## src/rtl/divider_pkg.sv

```systemverilog
// ============================================================================
//  Module      : divider_pkg
//  Description : Shared definitions for the approximate-divider accuracy path.
//                Holds the datapath widths, the FSM state encoding and the
//                legal upper bound for the number of approximate adder bits.
//  Revision    : 1.0  initial release
// ============================================================================
`default_nettype none

package divider_pkg;

    localparam int DIV_W      = 8;   // quotient / divisor / remainder width
    localparam int ACC_W      = 16;  // reconstructed dividend width
    localparam int APPROX_MAX = 8;   // largest legal APPROX_BITS

    typedef enum logic [1:0] {
        ST_IDLE = 2'd0,
        ST_BUSY = 2'd1,
        ST_DONE = 2'd2
    } state_e;

endpackage

`default_nettype wire

```

## src/rtl/seq_mul_reconstruct_if.sv

```systemverilog
// ============================================================================
//  Module      : seq_mul_reconstruct_if
//  Description : Operand/result handshake bundle for seq_mul_reconstruct.
//                master : producer/consumer side (drives operands, out_ready)
//                slave  : the reconstruct block itself
//  Ports       : in_valid/in_ready + q, y, r   operand channel
//                out_valid/out_ready + p        result channel
//                busy                           block is iterating
//  Revision    : 1.0  initial release
// ============================================================================
`default_nettype none

interface seq_mul_reconstruct_if;
    import divider_pkg::*;

    logic             in_valid;
    logic             in_ready;
    logic [DIV_W-1:0] q;
    logic [DIV_W-1:0] y;
    logic [DIV_W-1:0] r;
    logic             out_valid;
    logic             out_ready;
    logic [ACC_W-1:0] p;
    logic             busy;

    modport master (
        output in_valid, q, y, r, out_ready,
        input  in_ready, out_valid, p, busy
    );

    modport slave (
        input  in_valid, q, y, r, out_ready,
        output in_ready, out_valid, p, busy
    );

endinterface

`default_nettype wire

```

## src/rtl/approx_add16.sv

```systemverilog
// ============================================================================
//  Module      : approx_add16
//  Description : Combinational 16-bit adder whose low APPROX_BITS positions
//                are replaced by a bitwise OR. No carry leaves the OR region,
//                so the upper slice adds with carry-in 0. Carry out of the
//                top bit is discarded.
//  Ports       : i_a, i_b  addends
//                o_sum     approximate sum
//  Revision    : 1.0  initial release
// ============================================================================
`default_nettype none

module approx_add16
    import divider_pkg::*;
#(
    parameter int unsigned APPROX_BITS = 0
) (
    input  wire logic [ACC_W-1:0] i_a,
    input  wire logic [ACC_W-1:0] i_b,
    output logic      [ACC_W-1:0] o_sum
);

    generate
        if (APPROX_BITS == 0) begin : g_exact
            assign o_sum = i_a + i_b;
        end else begin : g_approx
            assign o_sum[APPROX_BITS-1:0] = i_a[APPROX_BITS-1:0] | i_b[APPROX_BITS-1:0];
            assign o_sum[ACC_W-1:APPROX_BITS] = i_a[ACC_W-1:APPROX_BITS]
                                              + i_b[ACC_W-1:APPROX_BITS];
        end
    endgenerate

endmodule

`default_nettype wire

```

## src/rtl/seq_mul_reconstruct.sv

```systemverilog
// ============================================================================
//  Module      : seq_mul_reconstruct
//  Description : Sequential shift-add multiply-accumulate, p = q*y + r.
//                Rebuilds the dividend from divider outputs so the divider
//                error can be measured. One multiplier bit is consumed per
//                cycle over 8 BUSY cycles; the accumulator starts at r.
//  Ports       : clk    rising-edge clock
//                rst_n  synchronous active-low reset
//                bus    seq_mul_reconstruct_if.slave (operands, result, busy)
//  Revision    : 1.0  initial release
// ============================================================================
`default_nettype none

module seq_mul_reconstruct
    import divider_pkg::*;
#(
    parameter int unsigned APPROX_BITS = 0
) (
    input  wire logic             clk,
    input  wire logic             rst_n,
    seq_mul_reconstruct_if.slave  bus
);

    localparam logic [1:0] c_ST_IDLE = ST_IDLE;
    localparam logic [1:0] c_ST_BUSY = ST_BUSY;
    localparam logic [1:0] c_ST_DONE = ST_DONE;

    generate
        if (APPROX_BITS > APPROX_MAX) begin : g_bad_approx_bits
            $error("seq_mul_reconstruct: APPROX_BITS must be in 0..8");
        end
    endgenerate

    logic [1:0]       r_state;
    logic [2:0]       r_count;
    logic [DIV_W-1:0] r_q;
    logic [DIV_W-1:0] r_y;
    logic [ACC_W-1:0] r_acc;

    logic [ACC_W-1:0] w_addend;
    logic [ACC_W-1:0] w_sum;

    // Partial product for the current multiplier bit.
    assign w_addend = {{(ACC_W-DIV_W){1'b0}}, r_y} << r_count;

    approx_add16 #(
        .APPROX_BITS (APPROX_BITS)
    ) u_add (
        .i_a   (r_acc),
        .i_b   (w_addend),
        .o_sum (w_sum)
    );

    always_ff @(posedge clk) begin
        if (!rst_n) begin
            r_state <= c_ST_IDLE;
            r_count <= 3'd0;
            r_q     <= '0;
            r_y     <= '0;
            r_acc   <= '0;
        end else begin
            case (r_state)
                c_ST_IDLE: begin
                    if (bus.in_valid) begin
                        r_q     <= bus.q;
                        r_y     <= bus.y;
                        r_acc   <= {{(ACC_W-DIV_W){1'b0}}, bus.r};
                        r_count <= 3'd0;
                        r_state <= c_ST_BUSY;
                    end
                end
                c_ST_BUSY: begin
                    if (r_q[r_count]) begin
                        r_acc <= w_sum;
                    end
                    r_count <= r_count + 3'd1;
                    if (r_count == 3'd7) begin
                        r_state <= c_ST_DONE;
                    end
                end
                c_ST_DONE: begin
                    // Return to IDLE only; the next accept needs a full
                    // cycle with in_ready high.
                    if (bus.out_ready) begin
                        r_state <= c_ST_IDLE;
                    end
                end
                default: begin
                    r_state <= c_ST_IDLE;
                end
            endcase
        end
    end

    assign bus.in_ready  = (r_state == c_ST_IDLE);
    assign bus.busy      = (r_state == c_ST_BUSY);
    assign bus.out_valid = (r_state == c_ST_DONE);
    assign bus.p         = r_acc;

endmodule

`default_nettype wire

```

## src/flat_wrapper.sv

```systemverilog
// flat-port wrapper written by rule: the top's interface ports become plain ports
module seq_mul_reconstruct_flat import divider_pkg::*;
#(
    parameter int unsigned APPROX_BITS = 0
)
  (clk, rst_n, bus_in_valid, bus_q, bus_y, bus_r, bus_out_ready, bus_in_ready, bus_out_valid, bus_p, bus_busy);
  seq_mul_reconstruct_if bus_i ();
  input  wire logic clk;
  input  wire logic rst_n;
  input wire logic [$bits(bus_i.in_valid)-1:0] bus_in_valid;
  input wire logic [$bits(bus_i.q)-1:0] bus_q;
  input wire logic [$bits(bus_i.y)-1:0] bus_y;
  input wire logic [$bits(bus_i.r)-1:0] bus_r;
  input wire logic [$bits(bus_i.out_ready)-1:0] bus_out_ready;
  output wire logic [$bits(bus_i.in_ready)-1:0] bus_in_ready;
  output wire logic [$bits(bus_i.out_valid)-1:0] bus_out_valid;
  output wire logic [$bits(bus_i.p)-1:0] bus_p;
  output wire logic [$bits(bus_i.busy)-1:0] bus_busy;
  assign bus_i.in_valid = bus_in_valid;
  assign bus_i.q = bus_q;
  assign bus_i.y = bus_y;
  assign bus_i.r = bus_r;
  assign bus_i.out_ready = bus_out_ready;
  assign bus_in_ready = bus_i.in_ready;
  assign bus_out_valid = bus_i.out_valid;
  assign bus_p = bus_i.p;
  assign bus_busy = bus_i.busy;
  seq_mul_reconstruct #(.APPROX_BITS(APPROX_BITS)) u_core (.clk(clk), .rst_n(rst_n), .bus(bus_i));
endmodule
```

## config.mk

```make
export PLATFORM = asap7
export DESIGN_NAME = seq_mul_reconstruct_flat
export DESIGN_NICKNAME = d
export VERILOG_FILES = /design/src/rtl/divider_pkg.sv /design/src/rtl/seq_mul_reconstruct_if.sv /design/src/rtl/approx_add16.sv /design/src/rtl/seq_mul_reconstruct.sv /design/src/flat_wrapper.sv
export SDC_FILE = /design/constraint.sdc
export NUM_CORES = 1
export LEC_CHECK = 0
export BUFFER_PORTS_ARGS = -buffer_cell BUFx2_ASAP7_75t_R
export CORE_MARGIN = 3
export CORE_UTILIZATION = 50
export CORNER = WC
export CTS_CLUSTER_SIZE = 20
export DETAILED_ROUTE_END_ITERATION = 8
export HOLD_SLACK_MARGIN = 10.0
export PLACE_DENSITY = 0.77
export SETUP_SLACK_MARGIN = 5.0
export SYNTH_ARGS = -nofsm -noshare
export SYNTH_HDL_FRONTEND = slang
export SYNTH_HIERARCHICAL = 1
export SYNTH_MINIMUM_KEEP_SIZE = 0
export SYNTH_SLANG_ARGS = --single-unit
```

## constraint.sdc

```tcl
# times in ps, capacitances in fF
create_clock -name clk -period 810 [get_ports clk]
set_input_delay 162 -clock clk [delete_from_list [all_inputs] [get_ports clk]]
set_output_delay 162 -clock clk [all_outputs]
set_load 2 [all_outputs]
```

Word-level counts from Yosys, hierarchy flattened
Cells that the tools add are included.

RAM bits: 0. Logic and storage cells: 33. Register bits: 37. Memories: 0. Bits in latches: 0. Bits in read-only memories: 0.

Bitwise operators: 0. $mul: 0. Add/sub/neg operators: 2. Reductions and logical operators: 6. Shifts and indexed selects: 1. Order comparisons: 1. Equality and inequality tests: 7. Divide/modulo/power cells: 0. Multiplexer cells: 11.

Operators with widths (count): $mux 16 (2); $pmux 16 s2 (1); $add 16x16->16 (1); $shl 8x3->16 (1); $mux 2 (3); $pmux 2 s3 (1); $pmux 3 s2 (1); $reduce_and 3->1 (2); $lt 3x4->1 const B (1); $ne 2x1->1 const B (2); $ne 2x2->1 const B (2); $reduce_and 2->1 (2); $add 3x1->3 const B (1); $bmux 1 s3 (1); $eq 3x3->1 const B (1); $mux 3 (1); $eq 2x1->1 const B (1); $eq 2x2->1 const B (1); $logic_not 2->1 (1); $reduce_bool 2->1 (1); $mux 1 (1).

Depth between registers and ports, before layout
Gate-level depths: netlist of run 1.

Depth in word-level cells: 4. Depth in mapped cells: 15. Depth with buffers taken out: 13.

Modules after synthesis
The synthesis of run 1 kept the hierarchy.

By module, submodules not included: seq_mul_reconstruct (cells each 284, times used 1, area each 33.505 µm²); approx_add16 (cells each 104, times used 1, area each 12.801 µm²).

Worst setup path after synthesis of run 1
Ideal clock, no wire load.

Path kind: flip-flop to flip-flop. Start: register u_core.r_count[1]. End: register u_core.r_acc[15] (netlist: u_core/bus.p[15]). Library setup time: 28.7 ps. Required time: 781.3 ps. Stages on the path, launching flop included: 15. Period minus slack after synthesis: 737.1 ps. Path buffers: 3. Arrival time: 708.5 ps. Setup slack: 72.9 ps. Cell sequence: DFFHQNx1 > BUFx6f > BUFx2 > OA211x2 > AO21x1 > AO32x1 > BUFx2 > XOR2x2 > AND4x1 > AOI211x1 > OA21x2 > OA22x2 > XNOR2x2 > AND5x1 > AO21x1.

Longest elaborated chain between the ends: 4.

RTL lines: start: declaration (line seq_mul_reconstruct.sv:35) `logic [2:0] r_count;`; start signal: assignment (line seq_mul_reconstruct.sv:76) `r_count <= r_count + 3'd1;`; $shl 8x3->16 (line seq_mul_reconstruct.sv:44) `assign w_addend = {{(ACC_W-DIV_W){1'b0}}, r_y} << r_count;`; named net u_core.w_addend[4] (line seq_mul_reconstruct.sv:40) `logic [ACC_W-1:0] w_addend;`; $add 16x16->16 (line approx_add16.sv:25) `assign o_sum = i_a + i_b;`; named net u_core.w_sum[15] (line seq_mul_reconstruct.sv:41) `logic [ACC_W-1:0] w_sum;`; $mux 16 (line seq_mul_reconstruct.sv:73) `if (r_q[r_count]) begin`; $pmux 16 s2 (line seq_mul_reconstruct.sv:62) `case (r_state)`; end signal: assignment (line seq_mul_reconstruct.sv:67) `r_acc <= {{(ACC_W-DIV_W){1'b0}}, bus.r};`; end signal: assignment (line seq_mul_reconstruct.sv:74) `r_acc <= w_sum;`; end: declaration (line seq_mul_reconstruct.sv:38) `logic [ACC_W-1:0] r_acc;`.

The timed path passes the listed nets, and every way through them passes these cells. The select of a mux whose other input is x is not followed. A chain may end at the register's enable or synchronous reset.

Worst setup path after layout of run 1
Start: register u_core.r_count[1]. End: register u_core.r_acc[15] (netlist: u_core/bus.p[15]).

Longest elaborated chain between the ends: 4.

RTL lines (line): $shl 8x3->16 (seq_mul_reconstruct.sv:44); $add 16x16->16 (approx_add16.sv:25); named net u_core.w_sum[15] (seq_mul_reconstruct.sv:41); $mux 16 (seq_mul_reconstruct.sv:73); $pmux 16 s2 (seq_mul_reconstruct.sv:62).

The timed path passes the listed nets, and every way through them passes these cells. The select of a mux whose other input is x is not followed.

==> results.sh, run 1 <==
export IMPL_max_freq_mhz=1340
export IMPL_drt_iter0_drc=41
export IMPL_hp_class="reg2reg"
export IMPL_path_clk_slew_ps=61
export IMPL_cts_buffers=5
export IMPL_p_leak_nw=630
export IMPL_placementRows=34
export IMPL_synthesis_nets=417
export IMPL_grt_pass1_wl_mm=1.49
export IMPL_area_growth_syn_to_layout_pct=7.21
export IMPL_cts_htree_levels=2
export IMPL_rrSetupSlack_ps=65
export IMPL_cp_cell_sequence="NAND2x1, OA211x2, AO21x1, AO32x1, XOR2x2, AND4x1, AOI211x1, OA21x2, OA22x2, XNOR2x2, AND5x1, AO21x1"
export IMPL_finalClockSkew_ps=8.65
export IMPL_routedWlPerCell_um=1.98
export IMPL_pin_count=47
export IMPL_die_area_um2=244
export IMPL_vias=3358
export IMPL_cp_start_kind="flop"
export IMPL_layout_drive_gt1_share=0.472
export IMPL_critPathRequiredTime_ps=869
export IMPL_cp_arrival_ps=804
export IMPL_period_share=0.920
export IMPL_routed_wl_um=938
export IMPL_final_nets=433
export IMPL_slew_viol_final=0
export IMPL_final_core_util=0.566
export IMPL_path_class="reg2reg"
export IMPL_antenna_left=0
export IMPL_cts_repair_resized=0
export IMPL_setup_worst_path_end="u_core/bus.p[15]"
export IMPL_ys_seq_area_frac=0.233
export IMPL_postCtsHoldBufs=0
export IMPL_yosys_cell_types_count=38
export IMPL_setup_viol_count_final=0
export IMPL_place_congestion=0.563
export IMPL_tritoncts="built"
export IMPL_grt_pass1_vias=3166
export IMPL_placed_area_um2=48.7
export IMPL_finalHoldViolations=0
export IMPL_min_period_ps=745
export IMPL_synthCells=388
export IMPL_powerDensity_mw_per_mm2=2450
export IMPL_tightest_slew_ps=254
export IMPL_drcViolationCount=0
export IMPL_clk_latency_ps=81
export IMPL_pre_cts_ws_ps=79.1
export IMPL_grt_usage=0.0459
export IMPL_end_kind="flop"
export IMPL_reg2reg_depth=12
export IMPL_cts_root_buf="BUFx2"
export IMPL_die_h_um=15.6
export IMPL_synth_cell_area_um2=46.3
export IMPL_r2r_end="u_core/bus.p[15]"
export IMPL_status="complete, no violations"
export IMPL_worst_path_stages=12
export IMPL_tns_ps=0
export IMPL_ys_warn_count=34
export IMPL_path_delay_family="compound AO/OA/AOI/OAI gates"
export IMPL_ys_ff_latch=37
export IMPL_cpPeakStageDelay_ps=165
export IMPL_grt_start_max_net_pins=38
export IMPL_cts_max_path_buffers=2
export IMPL_ir_drop_mv=0.835
export IMPL_portBuffers=46
export IMPL_post_cts_setup_buffers=0
export IMPL_slew_headroom=0.207
export IMPL_crit_top_cell="AO21x1"
export IMPL_critical_path_startpoint="u_core/r_count[1]"
export IMPL_dr_pass1_iters=2
export IMPL_dpl_hpwl_um=756
export IMPL_path_max_fanout=26
export IMPL_globalRouteOverflowTotal=0
export IMPL_cts_sinks=37
export IMPL_vias_per_cell=7.10
export IMPL_start_util=0.528
export IMPL_rsz0062_at_grt="false"
export IMPL_path_buf_inv=0
export IMPL_stdcell_area_um2=49.6
export IMPL_diodes=0
export IMPL_fp_coreArea_um2=87.7
export IMPL_cp_slowest_cell="DFFHQNx2"
export IMPL_fin_ws_ps=65.1
export IMPL_fp_dieW_um=15.6
export IMPL_regToRegStartpoint="u_core/r_count[1]"
export IMPL_syn_area_per_cell_um2=0.119
export IMPL_drv_cap=0
export IMPL_fin_hold_ws_ps=108
==> how the worst min path moves through the flow <==
stage                          from              end  slack, ps  depth (start not counted)
floorplan           u_core/bus.p[0]  u_core/bus.p[0]        105                          2
global placement    u_core/bus.p[0]  u_core/bus.p[0]        107                          2
detailed placement  u_core/bus.p[4]  u_core/bus.p[4]        108                          2
CTS                 u_core/bus.p[7]  u_core/bus.p[7]        109                          2
global route               bus_r[2]  u_core/bus.p[2]        110                          3
finish              u_core/bus.p[7]  u_core/bus.p[7]        108                          2
==> cell usage after synthesis <==
cell type	instances	area (um2)
XNOR2x1	1	0.175
AO31x2	1	0.233
BUFx6f	4	0.583
AO21x1	31	2.71
AOI211x1	2	0.350
FAx1	1	0.204
MAJx2	13	1.71
OAI21x1	1	0.117
AOI221x1	9	1.84
AND3x1	22	1.92
NAND3x2	1	0.292
XOR2x2	19	3.05
INVx1	36	1.57
AO221x1	2	0.292
NAND2x1	24	2.10
NOR2x1	8	0.700
INVx2	1	0.0583
BUFx4f	1	0.117
OR3x1	8	0.700
AO211x2	1	0.233
AND2x2	36	3.15
OA22x2	1	0.146
AO222x2	1	0.175
TIELOx1	1	0.0437
BUFx3	1	0.0875
BUFx2	36	2.62
AO22x1	1	0.131
AO32x1	4	0.467
AOI21x1	13	1.52
XNOR2x2	9	1.44
AND5x1	8	0.933
OR4x1	1	0.102
DFFHQNx1	37	10.8
OA21x2	16	1.63
OAI22x1	1	0.146
OA211x2	26	3.03
OR2x2	6	0.525
AND4x1	4	0.408
==> worst min-delay path: stages, from the launching register on <==
cell,delay (ps)
DFFHQNx1,86
AND2x2,32
AOI221x1,19
==> layout by cell type, fill, tap and decap left out, types with 9 or more instances in the layout <==
cell       n
BUFx2     55
OA211x2   26
AO21x1    31
NAND2x1   24
AOI21x1   13
INVx1     36
AOI221x1   9
AND2x2    36
AND3x1    22
XOR2x2    19
OA21x2    16
MAJx2     13
DFFHQNx1  36
XNOR2x2    9
==> per-stage QoR <==
stage | std cells | power (mW)
after floorplan | 388 | 0.0876
after global placement | 465 | 0.0907
after detailed placement | 465 | 0.0912
after CTS | 473 | 0.122
after global routing | 473 | 0.126
final | 473 | 0.122
==> layer usage <==
layer,global-route usage,part of all wire,vias to the layer above,routed length (um)
M1,-,-,1363,-
M4,0.0200,0.094,35,88
M5,0.0204,0.060,0,56
M3,0.0885,0.46,147,427
M7,0,0,-,0
M2,0.0946,0.39,1813,366
M6,0,0,0,0
==> state kept, by name, indices dropped and copies added (netlist names) <==
register / count
u_core/bus.p: 16
u_core/r_count: 3
u_core/r_q: 8
u_core/r_state: 2
u_core/r_y: 8
==> power by group <==
part	internal, mW	switching (mW)
Clock	0.0168	0.0154
Sequential	0.0459	0.00217
Combinational	0.0209	0.0199
==> kinds of logic (layout without fill, tap and decap cells) <==
logic type	Yosys count	in the layout	synth area share
flip-flops	37	37	0.233
other	1	1	0.000945
XOR/XNOR	29	29	0.101
AO/OA/AOI/OAI	110	110	0.281
buffers and inverters	79	96	0.109
adder cells (fa/ha/maj)	14	14	0.0412
AND/OR/NAND/NOR	118	118	0.234
==> cell type report <==
cell class / instances / area (um2)
Inverter: 37 / 1.63
Multi-Input combinational cell: 271 / 30.4
Tap cell: 68 / 1.98
Timing Repair Buffer: 51 / 3.76
Fill cell: 490 / 38.1
Sequential cell: 37 / 10.8
Tie cell: 1 / 0.0437
Clock inverter: 1 / 0.0729
Clock buffer: 7 / 0.919
Note: power is estimated with default switching activity, not from simulation.
==> run 2, diff against run 1 <==
- GPL_TIMING_DRIVEN: unset -> 0
==> results.sh, run 2 (synthesis gave the netlist of run 1 again) <==
export IMPL_cts_buffers=5
export IMPL_layout_drive_gt1_share=0.517
export IMPL_die_h_um=15.6
export IMPL_start_util=0.528
export IMPL_n_fill_cell=526
export IMPL_dpl_hpwl_um=837
export IMPL_routed_wl_mm=1.03
export IMPL_fin_hold_ws_ps=107
export IMPL_p_leak_nw=687
export IMPL_rsz0062_at_grt="false"
export IMPL_fin_ws_ps=27.0
export IMPL_path_max_fanout=10
export IMPL_routedWlPerCell_um=2.00
export IMPL_end_kind="flop"
export IMPL_cp_slowest_cell="DFFHQNx1"
export IMPL_placementRows=34
export IMPL_wl_m2_um=388
export IMPL_ir_drop_mv=0.874
export IMPL_largest_reg_flops=16
export IMPL_period_share=0.967
export IMPL_wl_m4_um=114
export IMPL_path_clk_slew_ps=67
export IMPL_die_area_um2=244
export IMPL_globalRouteOverflowTotal=0
export IMPL_cts_htree_levels=2
export IMPL_setup_viol_count_final=0
export IMPL_hp_start="u_core/r_state[0]"
export IMPL_register_area_um2=10.8
export IMPL_fp_dieW_um=15.6
export IMPL_max_freq_mhz=1280
export IMPL_cts_repair_resized=0
export IMPL_vias_per_cell=7.03
export IMPL_status="complete, no violations"
export IMPL_pre_cts_ws_ps=27.8
export IMPL_grt_start_max_net_pins=14
export IMPL_cpPeakStageDelay_ps=116
export IMPL_tightest_slew_ps=167
export IMPL_critical_path_startpoint="u_core/r_count[1]"
export IMPL_final_nets=473
export IMPL_area_growth_syn_to_layout_pct=13.4
export IMPL_diodes=0
export IMPL_grt_usage=0.0501
export IMPL_slew_viol_final=0
export IMPL_critPathRequiredTime_ps=872
export IMPL_fp_coreArea_um2=87.7
export IMPL_dr_pass1_iters=3
export IMPL_cts_sinks=37
export IMPL_grt_pass1_vias=3333
export IMPL_cp_cell_sequence="BUFx6f, BUFx2, OA211x2, AO21x1, AO32x1, BUFx2, XOR2x2, AND4x1, AOI211x1, OA21x2, OA22x2, XNOR2x2, AND5x1, AO21x1"
export IMPL_cts_root_buf="BUFx2"
export IMPL_min_period_ps=783
export IMPL_cts_max_path_buffers=2
export IMPL_regToRegStartpoint="u_core/r_count[1]"
export IMPL_tritoncts="built"
export IMPL_drcViolationCount=0
export IMPL_final_common_cell="BUFx2"
export IMPL_finalHoldViolations=0
export IMPL_final_core_util=0.598
export IMPL_slew_headroom=0.479
export IMPL_vias=3607
export IMPL_cp_start_kind="flop"
export IMPL_path_class="reg2reg"
export IMPL_finalClockSkew_ps=11.2
export IMPL_postCtsHoldBufs=0
export IMPL_tns_ps=0
export IMPL_drv_cap=0
export IMPL_hp_class="reg2reg"
export IMPL_clk_latency_ps=84
export IMPL_rrSetupSlack_ps=27
export IMPL_multiInputGateArea_um2=30.4
export IMPL_place_congestion=0.550
export IMPL_cp_arrival_ps=845
export IMPL_pin_count=47
export IMPL_drt_iter0_drc=67
export IMPL_powerDensity_mw_per_mm2=2220
export IMPL_final_cell_mix="90 x BUFx2, 37 x DFFHQNx1, 36 x INVx1, 36 x AND2x2, 31 x AO21x1"
export IMPL_grt_pass1_wl_mm=1.61
export IMPL_antenna_left=0
export IMPL_wl_m3_um=477
export IMPL_portBuffers=45
-- run 2: changes by cell type in the layout (fill, tap and decap cells not counted), sizes merged --
cell and change:
BUF +38, INV +2
-- run 2: where the power goes --
part	switching (mW)	internal, mW
Sequential	0.00196	0.0459
Clock	0.0163	0.00665
Combinational	0.0214	0.0236
Total	0.0397	0.0761
-- run 2: cell type report --
| class | instances | share of cell area |
|---|---|---|
| flip-flops and latches | 37 | 0.206 |
| clock inverters | 3 | 0.00500 |
| well taps | 68 | 0.0378 |
| multi-input cells | 271 | 0.580 |
| clock buffers | 5 | 0.00694 |
| repair buffers | 49 | 0.0681 |
| inverters | 37 | 0.0311 |
| tie cells | 1 | 0.000833 |
| plain buffers | 42 | 0.0650 |
-- run 2: repair_timing --
item / 4_1_cts / 5_1_grt
setup buffers: 0 / 4
endpoints found under the hold margin: 0 / 0
setup endpoints to repair: 0 / 1
-- run 2: per-stage QoR --
stage	instances	power (mW)	area, um2
after floorplan	388	0.0876	46.3
after global placement	501	0.0945	51.6
after detailed placement	501	0.0950	51.6
after CTS	509	0.117	52.2
after global routing	513	0.120	52.5
final	513	0.117	52.5
-- run 2: routing by layer --
layer | vias to the layer above | share of wire | track usage
M1 | 1443 | - | -
M2 | 1938 | 0.38 | 0.108
M3 | 196 | 0.46 | 0.0960
M4 | 30 | 0.11 | 0.0219
M5 | 0 | 0.045 | 0.0172
M6 | 0 | 0 | 0
M7 | - | 0 | 0
-- run 2: path summary, 6_finish.rpt --
kind	endpoint	cells after the start
hold reg to reg	u_core/r_count[1]	2
hold / removal	u_core/r_count[1]	2
setup / recovery	u_core/bus.p[15]	14
setup reg to reg	u_core/bus.p[15]	14
-- run 2: worst max-delay path, delay by kind of cell (launching register included) --
| family | cells | cell delay, ps |
|---|---|---|
| xor+xnor | 2 | 103 |
| flops | 1 | 116 |
| buf+inv | 3 | 136 |
| simple gates | 2 | 102 |
| compound gates | 7 | 302 |
==> run 3, diff against run 2 <==
- CORE_UTILIZATION: 50 -> 55
- PLACE_DENSITY: 0.77 -> 0.83
==> results.sh, run 3 (synthesis gave the netlist of run 1 again) <==
export IMPL_finalClockSkew_ps=7.92
export IMPL_end_kind="flop"
export IMPL_fp_coreArea_um2=81.3
export IMPL_start_util=0.569
export IMPL_final_cell_mix="90 x BUFx2, 37 x DFFHQNx1, 36 x INVx1, 36 x AND2x2, 31 x AO21x1"
export IMPL_cp_start_kind="flop"
export IMPL_die_h_um=15.2
export IMPL_path_clk_slew_ps=58
export IMPL_path_class="reg2reg"
export IMPL_crit_top_cell="AO21x1"
export IMPL_grt_pass1_wl_mm=1.56
export IMPL_powerDensity_mw_per_mm2=2480
export IMPL_pin_count=47
export IMPL_finalHoldViolations=0
export IMPL_drcViolationCount=0
export IMPL_slew_headroom=0.490
export IMPL_cts_max_path_buffers=2
export IMPL_tritoncts="built"
export IMPL_largest_reg_flops=16
export IMPL_vias=3632
export IMPL_drt_iter0_drc=87
export IMPL_period_share=0.956
export IMPL_routed_wl_mm=1.02
export IMPL_antenna_left=0
export IMPL_layout_drive_gt1_share=0.517
export IMPL_fin_hold_ws_ps=108
export IMPL_placementRows=33
export IMPL_cp_arrival_ps=837
export IMPL_grt_start_max_net_pins=13
export IMPL_routedWlPerCell_um=2.00
export IMPL_ir_drop_mv=0.760
export IMPL_fp_dieW_um=15.2
export IMPL_cpPeakStageDelay_ps=130
export IMPL_cts_htree_levels=2
export IMPL_drv_cap=0
export IMPL_final_common_cell="BUFx2"
export IMPL_vias_per_cell=7.11
export IMPL_path_max_fanout=10
export IMPL_clk_latency_ps=81
export IMPL_setup_viol_count_final=0
export IMPL_diodes=0
export IMPL_status="complete, no violations"
export IMPL_grt_pass1_vias=3238
export IMPL_portBuffers=45
export IMPL_max_freq_mhz=1290
export IMPL_p_leak_nw=701
export IMPL_hp_class="reg2reg"
export IMPL_globalRouteOverflowTotal=0
export IMPL_tightest_slew_ps=163
export IMPL_critPathRequiredTime_ps=872
export IMPL_dpl_hpwl_um=825
export IMPL_tns_ps=0
export IMPL_min_path_cells=2
export IMPL_cts_buffers=5
export IMPL_place_congestion=0.558
export IMPL_slew_viol_final=0
export IMPL_final_nets=473
export IMPL_cp_slowest_cell="DFFHQNx1"
export IMPL_cts_root_buf="BUFx2"
export IMPL_cts_sinks=37
export IMPL_grt_usage=0.0518
export IMPL_area_growth_syn_to_layout_pct=14.5
export IMPL_min_period_ps=775
export IMPL_reg2reg_depth=13
export IMPL_dr_pass1_iters=4
export IMPL_rsz0062_at_grt="false"
export IMPL_cp_cell_sequence="INVx2, BUFx2, OA211x2, AO21x1, AO22x1, XOR2x2, AND4x1, AOI211x1, OA21x2, OA22x2, XNOR2x2, AND5x1, AO21x1"
export IMPL_die_area_um2=230
## run 3: stage by stage
stage	worst slack [ps]	cells	instance area (um2)	total power, mW	util
after floorplan	72.9	388	46.3	0.0876	-
after global placement	35.9	499	51.5	0.0943	0.633
after detailed placement	31.7	499	51.5	0.0951	0.633
after CTS	20.1	507	52.7	0.132	0.648
after global routing	12.5	511	53.0	0.135	0.652
final	35.3	511	53.0	0.132	0.652
## run 3: final cells by class
cell class	count	area (um2)
Buffer	42	3.41
Clock buffer	8	1.21
Sequential cell	37	10.8
Tap cell	66	1.92
Timing Repair Buffer	49	3.57
Multi-Input combinational cell	271	30.4
Tie cell	1	0.0437
Fill cell	450	28.3
Inverter	37	1.63
## run 3: routing by layer
metal  global-route usage  vias to the layer above  wire length [um]
M4                 0.0224                       28               121
M6                      0                        0                 0
M2                  0.113                     1960               377
M7                      0                        -                 0
M5                 0.0202                        0                53
M1                      -                     1444                 -
M3                 0.0968                      200               469
## run 3: power breakdown
part	total (mW)	switching [mW]	internal (mW)
combinational	0.0457	0.0216	0.0236
sequential	0.0479	0.00195	0.0459
clock	0.0379	0.0152	0.0227
## run 3: worst paths after layout
| kind | slack, ps | start | to |
|---|---|---|---|
| setup / recovery | 35 | u_core/r_count[0] | u_core/bus.p[15] |
| hold / removal | 108 | u_core/bus.p[7] | u_core/bus.p[7] |
| setup reg to reg | 35 | u_core/r_count[0] | u_core/bus.p[15] |
| hold reg to reg | 108 | u_core/bus.p[7] | u_core/bus.p[7] |
## run 3: critical path: cells and delay by family, from the launching register on
family | cells | cell delay (ps)
simple gates | 2 | 101
xor+xnor | 2 | 111
buf+inv | 2 | 94
flops | 1 | 130
compound gates | 7 | 317
## run 3: what timing repair did
item | in CTS | in global routing
gates resized for setup | 0 | 0
endpoints found under the setup margin | 0 | 1
setup buffers | 0 | 4
hold buffers | 0 | 0
